**src/rtl/output_drain_scheduler.sv**
```systemverilog
// Output BRAM drain sequencer: sweeps every filter and BRAM address and streams
// the words to the DRAM writer over valid/ready, at one word per cycle under full ready.
module output_drain_scheduler #(
  parameter int NUMBER_SUPPORTED_FILTERS = 30,
  parameter int N_COLS_ARRAY             = 16,
  parameter int DRAM_ADDR_WIDTH          = 18,
  parameter int BRAM_ADDR_WIDTH          = 11,
  localparam int FW      = $clog2(NUMBER_SUPPORTED_FILTERS),
  localparam int N_BANKS = (NUMBER_SUPPORTED_FILTERS + N_COLS_ARRAY - 1) / N_COLS_ARRAY
) (
  input  logic                       clk_i,
  input  logic                       bram_addr_max_rst,
  input  logic                       start_i,
  input  logic [BRAM_ADDR_WIDTH-1:0] addr_max_i,
  input  logic [DRAM_ADDR_WIDTH-1:0] dram_base_i,
  output logic                       busy_o,
  output logic                       done_o,
  output logic [FW-1:0]              sel_filter_o,
  output logic [N_BANKS-1:0]         bram_rd_en_o,
  output logic [BRAM_ADDR_WIDTH-1:0] bram_rd_addr_o,
  output logic                       dram_wr_valid_o,
  input  logic                       dram_wr_ready_i,
  output logic [DRAM_ADDR_WIDTH-1:0] dram_wr_addr_o
);

  typedef enum logic [2:0] {IDLE, LOAD, DRAIN, FLUSH, DONE} state_t;

  state_t                     state_reg;
  logic [BRAM_ADDR_WIDTH-1:0] addr_reg;
  logic [BRAM_ADDR_WIDTH-1:0] max_reg;
  logic [FW-1:0]              filter_reg;
  logic [31:0]                filter_ext;
  logic                       slot_free;
  logic                       issue;
  logic                       last_addr;
  logic                       last_filter;
  logic                       beat_accepted;

  // The read is issued combinationally so the BRAM word lands in the same
  // cycle the beat register (valid/sel/addr) turns it into a bus beat.
  assign slot_free     = !dram_wr_valid_o || dram_wr_ready_i;
  assign issue         = (state_reg == DRAIN) && slot_free;
  assign last_addr     = (addr_reg == max_reg);
  assign last_filter   = (filter_reg == FW'(NUMBER_SUPPORTED_FILTERS - 1));
  assign beat_accepted = dram_wr_valid_o && dram_wr_ready_i;
  assign filter_ext    = 32'(filter_reg);

  assign bram_rd_addr_o = issue ? addr_reg : '0;

  generate
    for (genvar gi = 0; gi < N_BANKS; gi++) begin : g_bank_en
      assign bram_rd_en_o[gi] = issue && ((filter_ext / N_COLS_ARRAY) == 32'(gi));
    end
  endgenerate

  always_ff @(posedge clk_i or posedge bram_addr_max_rst) begin
    if (bram_addr_max_rst) begin
      state_reg       <= IDLE;
      addr_reg        <= '0;
      max_reg         <= '0;
      filter_reg      <= '0;
      busy_o          <= 1'b0;
      done_o          <= 1'b0;
      sel_filter_o    <= '0;
      dram_wr_valid_o <= 1'b0;
      dram_wr_addr_o  <= '0;
    end else begin
      done_o <= 1'b0;

      // Beat register: a new issue refills it, otherwise acceptance empties it.
      if (issue) begin
        dram_wr_valid_o <= 1'b1;
        sel_filter_o    <= filter_reg;
      end else if (dram_wr_ready_i) begin
        dram_wr_valid_o <= 1'b0;
      end

      if (beat_accepted) begin
        dram_wr_addr_o <= dram_wr_addr_o + 1'b1;
      end

      case (state_reg)
        IDLE: begin
          if (start_i) begin
            state_reg <= LOAD;
            busy_o    <= 1'b1;
          end
        end
        LOAD: begin
          max_reg        <= addr_max_i;
          dram_wr_addr_o <= dram_base_i;
          filter_reg     <= '0;
          addr_reg       <= '0;
          state_reg      <= DRAIN;
        end
        DRAIN: begin
          if (issue) begin
            if (last_addr) begin
              addr_reg <= '0;
              if (last_filter) begin
                state_reg <= FLUSH;
              end else begin
                filter_reg <= filter_reg + 1'b1;
              end
            end else begin
              addr_reg <= addr_reg + 1'b1;
            end
          end
        end
        FLUSH: begin
          if (beat_accepted) begin
            state_reg <= DONE;
            busy_o    <= 1'b0;
            done_o    <= 1'b1;
          end
        end
        DONE: begin
          state_reg <= IDLE;
        end
        default: begin
          state_reg <= IDLE;
        end
      endcase
    end
  end

endmodule

```
**config.mk**
```make
export PLATFORM = asap7
export DESIGN_NAME = output_drain_scheduler
export DESIGN_NICKNAME = d
export VERILOG_FILES = /design/src/rtl/output_drain_scheduler.sv
export SDC_FILE = /design/constraint.sdc
export NUM_CORES = 1
export LEC_CHECK = 0
export BUFFER_PORTS_ARGS = -buffer_cell BUFx2_ASAP7_75t_R
export CAP_MARGIN = 15
export CORE_MARGIN = 2.5
export CORE_UTILIZATION = 51
export CORNER = BC
export CTS_BUF_LIST = BUFx16f_ASAP7_75t_R
export CTS_CLUSTER_DIAMETER = 20
export DETAILED_ROUTE_END_ITERATION = 6
export HOLD_SLACK_MARGIN = 2.0
export PLACE_DENSITY_LB_ADDON = 0.08
export SYNTH_ARGS = -nofsm -noshare
export SYNTH_HDL_FRONTEND = slang
export SYNTH_SLANG_ARGS = --single-unit
```
**constraint.sdc**
```tcl
# times in ps, capacitances in fF
create_clock -name clk_i -period 230 [get_ports clk_i]
set_clock_uncertainty 5 [all_clocks]
set_input_delay 69 -clock clk_i [delete_from_list [all_inputs] [get_ports clk_i]]
set_output_delay 69 -clock clk_i [all_outputs]
set_load 5 [all_outputs]
```
==> results of run 1 <==
==> power by group through the flow <==
stage / clock, uW / sequential, uW / combinational, uW
floorplan: 0 / 701 / 1020
global placement: 0 / 688 / 1330
detailed placement: 0 / 691 / 1340
CTS: 337 / 685 / 1420
global route: 349 / 695 / 1490
finish: 335 / 684 / 1430
==> stage by stage <==
step | hold WS (ps) | area, um2 | setup slack (ps) | power, uW
2_1_floorplan | 33.5 | 51.5 | 0.745 | 1720
6_report | 34.9 | 65.1 | -9.49 | 2450
4_1_cts | 35.0 | 64.6 | -9.38 | 2450
3_5_place_dp | 34.8 | 60.8 | -9.29 | 2030
3_3_place_gp | 34.3 | 60.8 | -8.80 | 2020
5_1_grt | 36.1 | 65.1 | -15.0 | 2530
==> critical path: stages, from the launching register on <==
cell         delay, ps
DFFASRHQNx1         45
INVx2               10
AND3x4              25
BUFx6f              17
AND3x4              20
BUFx6f              13
==> final cells by class <==
| cell class | count | area [um2] |
|---|---|---|
| repair buffers | 117 | 10.3 |
| flip-flops and latches | 56 | 21.2 |
| fillers | 503 | 26.8 |
| multi-input cells | 226 | 25.4 |
| well taps | 70 | 2.04 |
| clock buffers | 5 | 1.60 |
| tie cells | 56 | 2.45 |
| clock inverters | 3 | 0.146 |
| inverters | 44 | 1.94 |
==> routing by layer <==
metal | vias to the layer above | wire length [um]
M3 | 216 | 524
M6 | 0 | 0
M2 | 2046 | 369
M5 | 0 | 58
M1 | 1428 | -
M7 | - | 0
M4 | 51 | 126
==> repair_timing <==
item / 4_1_cts / 5_1_grt
setup endpoints to repair: 13 / 13
gates resized for setup: 44 / 4
setup buffers: 3 / 3
==> layout by cell type, fill, tap and decap left out, types with 6 or more instances in the layout <==
cell type / n
OAI21x1: 9
OR2x2: 6
BUFx2: 58
XNOR2x2: 19
BUFx6f: 15
AND3x1: 16
OAI22x1: 6
BUFx3: 44
AND4x1: 6
TIEHIx1: 56
AO21x1: 23
DFFASRHQNx1: 56
OR5x1: 8
AND3x4: 10
NAND2x1: 20
OA21x2: 23
INVx1: 45
AND2x2: 16
OR3x1: 17
NOR2x1: 13
==> kinds of logic (layout without fill, tap and decap cells) <==
logic type | count (synthesis) | in the layout | synth area share
buffers and inverters | 64 | 169 | 0.0716
other | 1 | 56 | 0.000895
XOR/XNOR | 24 | 24 | 0.0802
AND/OR/NAND/NOR | 123 | 123 | 0.231
flip-flops | 56 | 56 | 0.434
AO/OA/AOI/OAI | 79 | 79 | 0.182
==> worst min path at each step <==
stage,startpoint,end,slack (ps)
global placement,sel_filter_o[4],sel_filter_o[4],34
detailed placement,sel_filter_o[4],sel_filter_o[4],35
global route,sel_filter_o[4],sel_filter_o[4],36
CTS,sel_filter_o[4],sel_filter_o[4],35
floorplan,sel_filter_o[4],sel_filter_o[4],34
finish,sel_filter_o[4],sel_filter_o[4],35
==> qor.yml, run 1 <==
p_sw_frac: 0.396
synth_area_leaders: "DFFASRHQNx1, XNOR2x2, OA21x2, AND3x1, AO21x1"
dp.cells: 563
rows: 35
grt_use_m4: 0.0298
antennaDiodeCount: 0
synthToLayoutAreaGrowth_pct: 33.2
endpoint_kind: "output port"
grt_pass1_wl_um: 1710
internal_power_uw: 1480
critPathArrivalTime_ps: 165
final-setup-viol-count: 10
timing.final.crit_share: 1.04
cts_buffers: 5
die-area_um2: 219
endpoint: "bram_rd_addr_o[3]"
critPathLaunch: "state_reg[1]"
wl_um: 1080
vias_per_cell: 6.48
detail-route-antenna-nets: 0
holdBufCountCts: 0
cap_violations: 0
yosys.area.top_type: "DFFASRHQNx1"
clk_pin_slew_ps: 12
largest_register_ffs: 18
avgSynthCellArea_um2: 0.141
seq_power_share: 0.279
portBuffers: 71
slew_violations: 0
syn_inst: 347
fmax_ghz: 4.18
grt_pass1_vias: 3418
use_m2: 0.125
wl_per_cell_um: 1.87
clkSinkCount: 56
worstHoldPathCells: 1
vias: 3741
violations: "setup timing"
root_buffer: "BUFx16f"
cts_tree: "built"
fin_nets: 539
reg2regPathDepth: 5
io_pins: 72
p_sw_uw: 969
start_util: 0.532
power.density_nw_per_um2: 37600
ir_drop_mv: 10.5
finalHoldViolCount: 0
fin_crit_ps: 239
crit_fanout: 6
synth-seq-area-share: 0.434
critPathLaunchType: "flip-flop"
holdCritPathClass: "reg2reg"
initialDrtViolationCount: 96
cts_buffer_depth: 2
utilization: 0.709
ff2ff_setup_slack_ps: 13
p_leak_uw: 0.0366
layout-drive-gt1-share: 0.424
synthesis.area_um2: 48.9
clkLatencyLatePin_ps: 34
grt_max_degree: 25
slew_headroom: 0.666
synth.distinct_cells: 32
synth_most_common_cell: "DFFASRHQNx1"
path_class: "reg2out"
synth_top_area_share: 0.434
fp.dieW_um: 14.8
reg2reg_from: "dram_wr_addr_o[0]"
dieHeight_um: 14.8
ys_ff_latch: 56
required_ps: 156
use_m3: 0.120
track_usage: 0.0600
synthFlopType: "DFFASRHQNx1"
power_frac_comb: 0.584
hpwl_um: 870
grt-busiest-layer: "M2"
instances_no_fill: 577
timing.rr.end: "dram_wr_addr_o[17]"
core-area_um2: 91.9
setup_slack_ps: -9.49
overflow: 0
tightest_slew_ps: 107
gp_congestion: 0.546
synth_commonest_cells: "DFFASRHQNx1, INVx1, AND3x1"
async_reset_ff_frac: 1.00
drtPass1Iterations: 6
pwr-share-clk: 0.137
yosysWarnings: 1
fin_setup_tns_ps: -78.4
rsz0062_at_grt: "true"
status: "complete, but fails checks"
drc: 0
h-tree-depth: 2
No activity file was read; power rests on OpenSTA's default activity.
==> run 2, diff against run 1 <==
==> constraint.sdc (replaced) <==
# times in ps, capacitances in fF
create_clock -name clk_i -period 220 [get_ports clk_i]
set_clock_uncertainty 5 [all_clocks]
set_input_delay 66 -clock clk_i [delete_from_list [all_inputs] [get_ports clk_i]]
set_output_delay 66 -clock clk_i [all_outputs]
set_load 5 [all_outputs]
==> run 2 against run 1 <==
  * The run still ends with setup timing unresolved
  * Non-clock buffer count up 4
  * Final cell count increased by 0.52%
  * Core utilization rose by 0.73 points
  * Routed wire length rose by 0.37%
  * Clock power grew 4%
  * Die area stayed put
  * Final area grew 1.0%
  * Flip-flop and latch count unchanged
  * Via count fell by 0.64%
  * Setup slack got worse by 11 ps
  * Global-route usage is essentially flat
  * Critical path type unchanged
  * Largest power group unchanged
==> qor.yml, run 2 (same netlist as run 1, synthesis figures left out) <==
status: "complete, but fails checks"
violations: "setup timing"
crit_fanout: 6  # unchanged
track_usage: 0.0603  # +0.000305
fp.dieW_um: 14.8  # unchanged
ir_drop_mv: 10.9  # +3.9%
place_ws_ps: -16.6  # -7.33 ps
critPathArrivalTime_ps: 169  # +4 ps
tightest_slew_ps: 122  # +14.9 ps
h-tree-depth: 2  # unchanged
grt_max_degree: 57  # +130%
final_cell_mix: "BUFx2, DFFASRHQNx1, TIEHIx1"
vias_per_cell: 6.41  # -1.2%
grt_pass1_vias: 3443  # +0.73%
root_buffer: "BUFx16f"
drc: 0  # unchanged
final_common_cell: "BUFx2"
power.density_nw_per_um2: 39500  # +5.2%
worst-path-buf-inv: 3  # unchanged
holdCritPathClass: "reg2reg"
dp.cells: 569  # +1.1%
path_class: "reg2out"
fin_crit_ps: 240
slew_violations: 0  # unchanged
finalPower_uw: 2600  # +6.3%
cts_tree: "built"
cap_violations: 0  # unchanged
io_pins: 72  # unchanged
wl_m4_um: 135  # +7.1%
clkLatencyLatePin_ps: 33  # about the same
vias: 3717  # -0.64%
worstPathCellList: "INVx3 > AND3x4 > BUFx6f > NAND2x2 > NOR2x1 > BUFx3"
clk_pin_slew_ps: 10  # about the same
hp-start: "sel_filter_o[4]"
layout-drive-gt1-share: 0.431  # +0.00731
setup_slack_ps: -20.0  # -10.6 ps
instances_no_fill: 580  # +0.52%
critPathLaunch: "state_reg[1]"
clkSinkCount: 56  # unchanged
endpoint_kind: "output port"
rows: 35  # unchanged
fmax_ghz: 4.17
required_ps: 149  # -7 ps
initialDrtViolationCount: 62  # -35%
holdBufCountCts: 0  # unchanged
p_leak_uw: 0.0377  # +2.8%
fin_setup_tns_ps: -225  # -147 ps
finalHoldViolCount: 0  # unchanged
final-setup-viol-count: 13  # +3
portBuffers: 71  # unchanged
start_util: 0.532  # unchanged
overflow: 0  # unchanged
largest_register_ffs: 18  # unchanged
crit_family: "flip-flops"
slowest_stage: "DFFASRHQNx1"
reg2reg_from: "dram_wr_addr_o[3]"
cpPeakStageDelay_ps: 49  # +4 ps
rsz0062_at_grt: "true"
wl_per_cell_um: 1.87  # -0.15%
antennaDiodeCount: 0  # unchanged
grt_pass1_wl_um: 1720  # +0.35%
m2_length_um: 401  # +8.7%
fin_nets: 543  # +0.74%
wl_m3_um: 507  # -3.2%
cts_buffer_depth: 2  # unchanged
slew_headroom: 0.619  # -0.0467
detail-route-antenna-nets: 0  # unchanged
ff2ff_setup_slack_ps: 6  # -6 ps
hpwl_um: 858  # -1.5%
cts_buffers: 5  # unchanged
dieHeight_um: 14.8  # unchanged
fillerInstances: 494  # -1.8%
core-area_um2: 91.9  # unchanged
die-area_um2: 219  # unchanged
synthToLayoutAreaGrowth_pct: 34.5
timing.final.crit_share: 1.09
drtPass1Iterations: 3  # -3
wl_um: 1080  # +0.37%
critPathLaunchType: "flip-flop"
gp_congestion: 0.533  # -2.4%
==> run 2: cell count changes in the layout (fill, tap and decap cells not counted), sizes merged <==
cell / delta
BUF: +4
INV: -1
==> run 2: metal layers <==
layer | up-vias | global-route usage | part of all wire
M1 | 1438 | - | -
M2 | 2046 | 0.132 | 0.37
M3 | 200 | 0.116 | 0.47
M4 | 33 | 0.0318 | 0.12
M5 | 0 | 0.0149 | 0.035
M6 | 0 | 0 | 0
M7 | - | 0 | 0
==> run 2: where the power goes <==
part,leakage (uW),internal (uW),switching [uW],total (uW)
Clock,0.00168,210,138,348
Combinational,0.0297,784,758,1540
Sequential,0.00631,583,129,712
Total,0.0377,1580,1020,2600
==> run 2: what timing repair did <==
action | 4_1_cts | 5_1_grt
setup buffers | 2 | 2
gates resized for setup | 36 | 3
pin swaps | 1 | 3
endpoints found under the setup margin | 13 | 15
cloned | 0 | 0
==> run 2: layout make-up <==
type | count | area, um2 | share of cell area
Clock buffer | 5 | 1.60 | 0.0244
Clock inverter | 2 | 0.102 | 0.00155
Inverter | 44 | 1.95 | 0.0297
Tap cell | 70 | 2.04 | 0.0310
Multi-Input combinational cell | 226 | 25.5 | 0.388
Timing Repair Buffer | 121 | 10.8 | 0.165
Sequential cell | 56 | 21.2 | 0.323
Tie cell | 56 | 2.45 | 0.0372
==> run 2: worst reg2reg max path: cells and delay by family (launching register included) <==
kind,cells,stage delay [ps]
xor+xnor,1,10
simple gates,3,106
flops,1,44
compound gates,1,17
buf+inv,1,17
==> run 2: stage by stage <==
step	area [um2]	utilization	hold slack, ps
floorplan	52.5	-	33.5
global placement	62.5	0.680	34.5
detailed placement	62.5	0.680	34.9
CTS	65.4	0.712	35.2
global route	65.8	0.716	36.6
finish	65.8	0.716	35.2
==> run 2: path summary, 6_finish.rpt <==
kind | endpoint | cells past startpoint
worst max-delay path | bram_rd_en_o[1] | 6
worst min-delay path | sel_filter_o[4] | 1
worst max register to register | dram_wr_addr_o[13] | 6
worst min register to register | sel_filter_o[4] | 1
max in group asynchronous | filter_reg[0] | 3
min in group asynchronous | dram_wr_addr_o[6] | 3
==> run 3, diff against run 2 <==
--- a/config.mk
+++ b/config.mk
@@ -12,9 +12,11 @@
 export CORNER = BC
 export CTS_BUF_LIST = BUFx16f_ASAP7_75t_R
 export CTS_CLUSTER_DIAMETER = 20
+export CTS_CLUSTER_SIZE = 10
 export DETAILED_ROUTE_END_ITERATION = 6
 export HOLD_SLACK_MARGIN = 2.0
 export PLACE_DENSITY_LB_ADDON = 0.08
+export SETUP_SLACK_MARGIN = 20.0
 export SYNTH_ARGS = -nofsm -noshare
 export SYNTH_HDL_FRONTEND = slang
 export SYNTH_SLANG_ARGS = --single-unit
==> run 3 against run 2 <==
  * The run still ends with setup timing unresolved
  * Routed wire length up 5.9%
  * Sequential power decreased by 3.4%
  * Worst hold slack lost 0.35 ps
  * Critical path type unchanged
  * First-iteration DRC count is 31% higher
  * Highest routed layer unchanged
  * Maximum frequency shrank 1.9%
  * Largest cell class unchanged
  * Register-to-register slack improved by 5 ps
==> qor.yml, run 3 (same netlist as run 1, synthesis figures left out) <==
die-area_um2: 219  # unchanged
holdCritPathClass: "reg2reg"
hpwl_um: 865  # +0.92%
critPathArrivalTime_ps: 174  # +5 ps
worstPathCellList: "INVx4 > AND3x4 > BUFx6f > NAND2x2 > NOR2x2 > BUFx6f"
dp.cells: 575  # +1.1%
dieHeight_um: 14.8  # unchanged
slowest_stage: "DFFASRHQNx1"
crit_top_cell: "BUFx6f"
portBuffers: 71  # unchanged
initialDrtViolationCount: 81  # +31%
rows: 35  # unchanged
core-area_um2: 91.9  # unchanged
slew_violations: 0  # unchanged
layout-drive-gt1-share: 0.489  # +0.0575
cpPeakStageDelay_ps: 51  # +2 ps
final_common_cell: "BUFx3"
violations: "setup timing"
clkLatencyLatePin_ps: 34  # about the same
drtPass1Iterations: 3  # unchanged
wl_m4_um: 125  # -7.4%
endpoint_kind: "output port"
crit_family: "flip-flops"
final_cell_mix: "BUFx3, DFFASRHQNx1, TIEHIx1"
track_usage: 0.0628  # +0.00249
timing.final.crit_share: 1.11  # +0.0206
rsz0062_at_grt: "true"
hold_ws_ps: 34.9  # -0.352 ps
setup_slack_ps: -24.6  # -4.53 ps
gp_congestion: 0.530  # -0.45%
fillerInstances: 498  # +0.81%
finalHoldViolCount: 0  # unchanged
m2_length_um: 386  # -3.7%
wl_per_cell_um: 1.88  # +0.70%
wl_um: 1150  # +5.9%
fin_nets: 572  # +5.3%
critPathLaunchType: "flip-flop"
h-tree-depth: 2  # unchanged
root_buffer: "BUFx16f"
p_leak_uw: 0.0410  # +9.0%
clk_pin_slew_ps: 14  # +4 ps
grt_max_degree: 57  # unchanged
synthToLayoutAreaGrowth_pct: 41.3
largest_register_ffs: 18  # unchanged
io_pins: 72  # unchanged
cap_violations: 0  # unchanged
detail-route-antenna-nets: 0  # unchanged
status: "complete, but fails checks"
antennaDiodeCount: 0  # unchanged
vias: 3905  # +5.1%
cts_buffer_depth: 2  # unchanged
ir_drop_mv: 12.9  # +18%
cts_buffers: 5  # unchanged
crit_fanout: 5  # -1
grt_pass1_vias: 3624  # +5.3%
cts_tree: "built"
worst-path-buf-inv: 3  # unchanged
start_util: 0.532  # unchanged
holdBufCountCts: 0  # unchanged
top_layer_used: "M5"
tightest_slew_ps: 73.6  # -48.3 ps
drc: 0  # unchanged
fp.dieW_um: 14.8  # unchanged
grt_pass1_wl_um: 1770  # +3.3%
fmax_ghz: 4.09  # -1.9%
power.density_nw_per_um2: 40200  # +1.5%
clkSinkCount: 56  # unchanged
vias_per_cell: 6.40  # -0.11%
path_class: "reg2out"
overflow: 0  # unchanged
instances_no_fill: 610  # +5.2%
wl_m3_um: 570  # +12%
final-setup-viol-count: 13  # unchanged
required_ps: 149  # about the same
fin_crit_ps: 245  # +4.53 ps
slew_headroom: 0.770  # +0.151
run 3: cell count changes in the layout (fill, tap and decap cells not counted), moves of 2 or more:
cell	change
BUFx3	+30
NOR2x1	-3
INVx4	+3
INVx2	+5
BUFx2	-4
AND3x2	+2
AND3x1	-2
NOR2x2	+3
INVx1	-6
run 3: worst paths after layout:
| path | startpoint | end | slack [ps] | depth (start not counted) |
|---|---|---|---|---|
| worst max-delay path | state_reg[1] | bram_rd_addr_o[1] | -25 | 6 |
| worst min-delay path | sel_filter_o[4] | sel_filter_o[4] | 35 | 1 |
| worst max register to register | dram_wr_addr_o[4] | dram_wr_addr_o[17] | 11 | 6 |
| worst min register to register | sel_filter_o[4] | sel_filter_o[4] | 35 | 1 |
| max in group asynchronous | bram_addr_max_rst | sel_filter_o[3] | 138 | 3 |
| min in group asynchronous | bram_addr_max_rst | dram_wr_addr_o[14] | 49 | 3 |
run 3: layout make-up:
| type | instances | area (um2) | area share |
|---|---|---|---|
| Clock buffer | 5 | 1.60 | 0.0232 |
| Timing Repair Buffer | 149 | 13.4 | 0.195 |
| Clock inverter | 3 | 0.233 | 0.00338 |
| Sequential cell | 56 | 21.2 | 0.307 |
| Multi-Input combinational cell | 227 | 26.0 | 0.377 |
| Tap cell | 70 | 2.04 | 0.0295 |
| Tie cell | 56 | 2.45 | 0.0355 |
| Inverter | 44 | 2.04 | 0.0295 |
run 3: worst register-to-register path, stage by stage (launching register included):
cell and delay [ps]:
DFFASRHQNx1 44, OR5x1 37, OR4x1 33, BUFx6f 18, OR5x1 33, XNOR2x1 10, AO21x2 15
run 3: metal layers:
layer,vias to the layer above,track usage
M2,2144,0.125
M6,0,0
M3,210,0.129
M4,55,0.0286
M1,1496,-
M7,-,0
M5,0,0.0231
run 3: repair_timing:
| item | CTS | global route |
|---|---|---|
| hold endpoints to repair | 0 | 0 |
| gates resized for setup | 38 | 13 |
| setup buffers | 17 | 7 |
| gates cloned | 1 | 2 |
| endpoints found under the setup margin | 30 | 39 |
| pin swaps | 18 | 16 |
run 3: where the power goes:
part	leakage [uW]	internal [uW]	switching [uW]	total, uW
registers	0.00631	582	106	688
clock network	0.00179	214	151	365
logic	0.0329	887	833	1720
run 3: stage by stage:
stage / setup WS, ps / utilization / total power (uW) / TNS, ps / instance area (um2)
floorplan: 5.62 / - / 1890 / 0 / 53.5
global placement: -15.9 / 0.691 / 2200 / -210 / 63.5
detailed placement: -15.6 / 0.691 / 2220 / -205 / 63.5
CTS: -21.7 / 0.738 / 2720 / -253 / 67.8
global route: -26.9 / 0.752 / 2860 / -312 / 69.1
finish: -24.6 / 0.752 / 2770 / -290 / 69.1
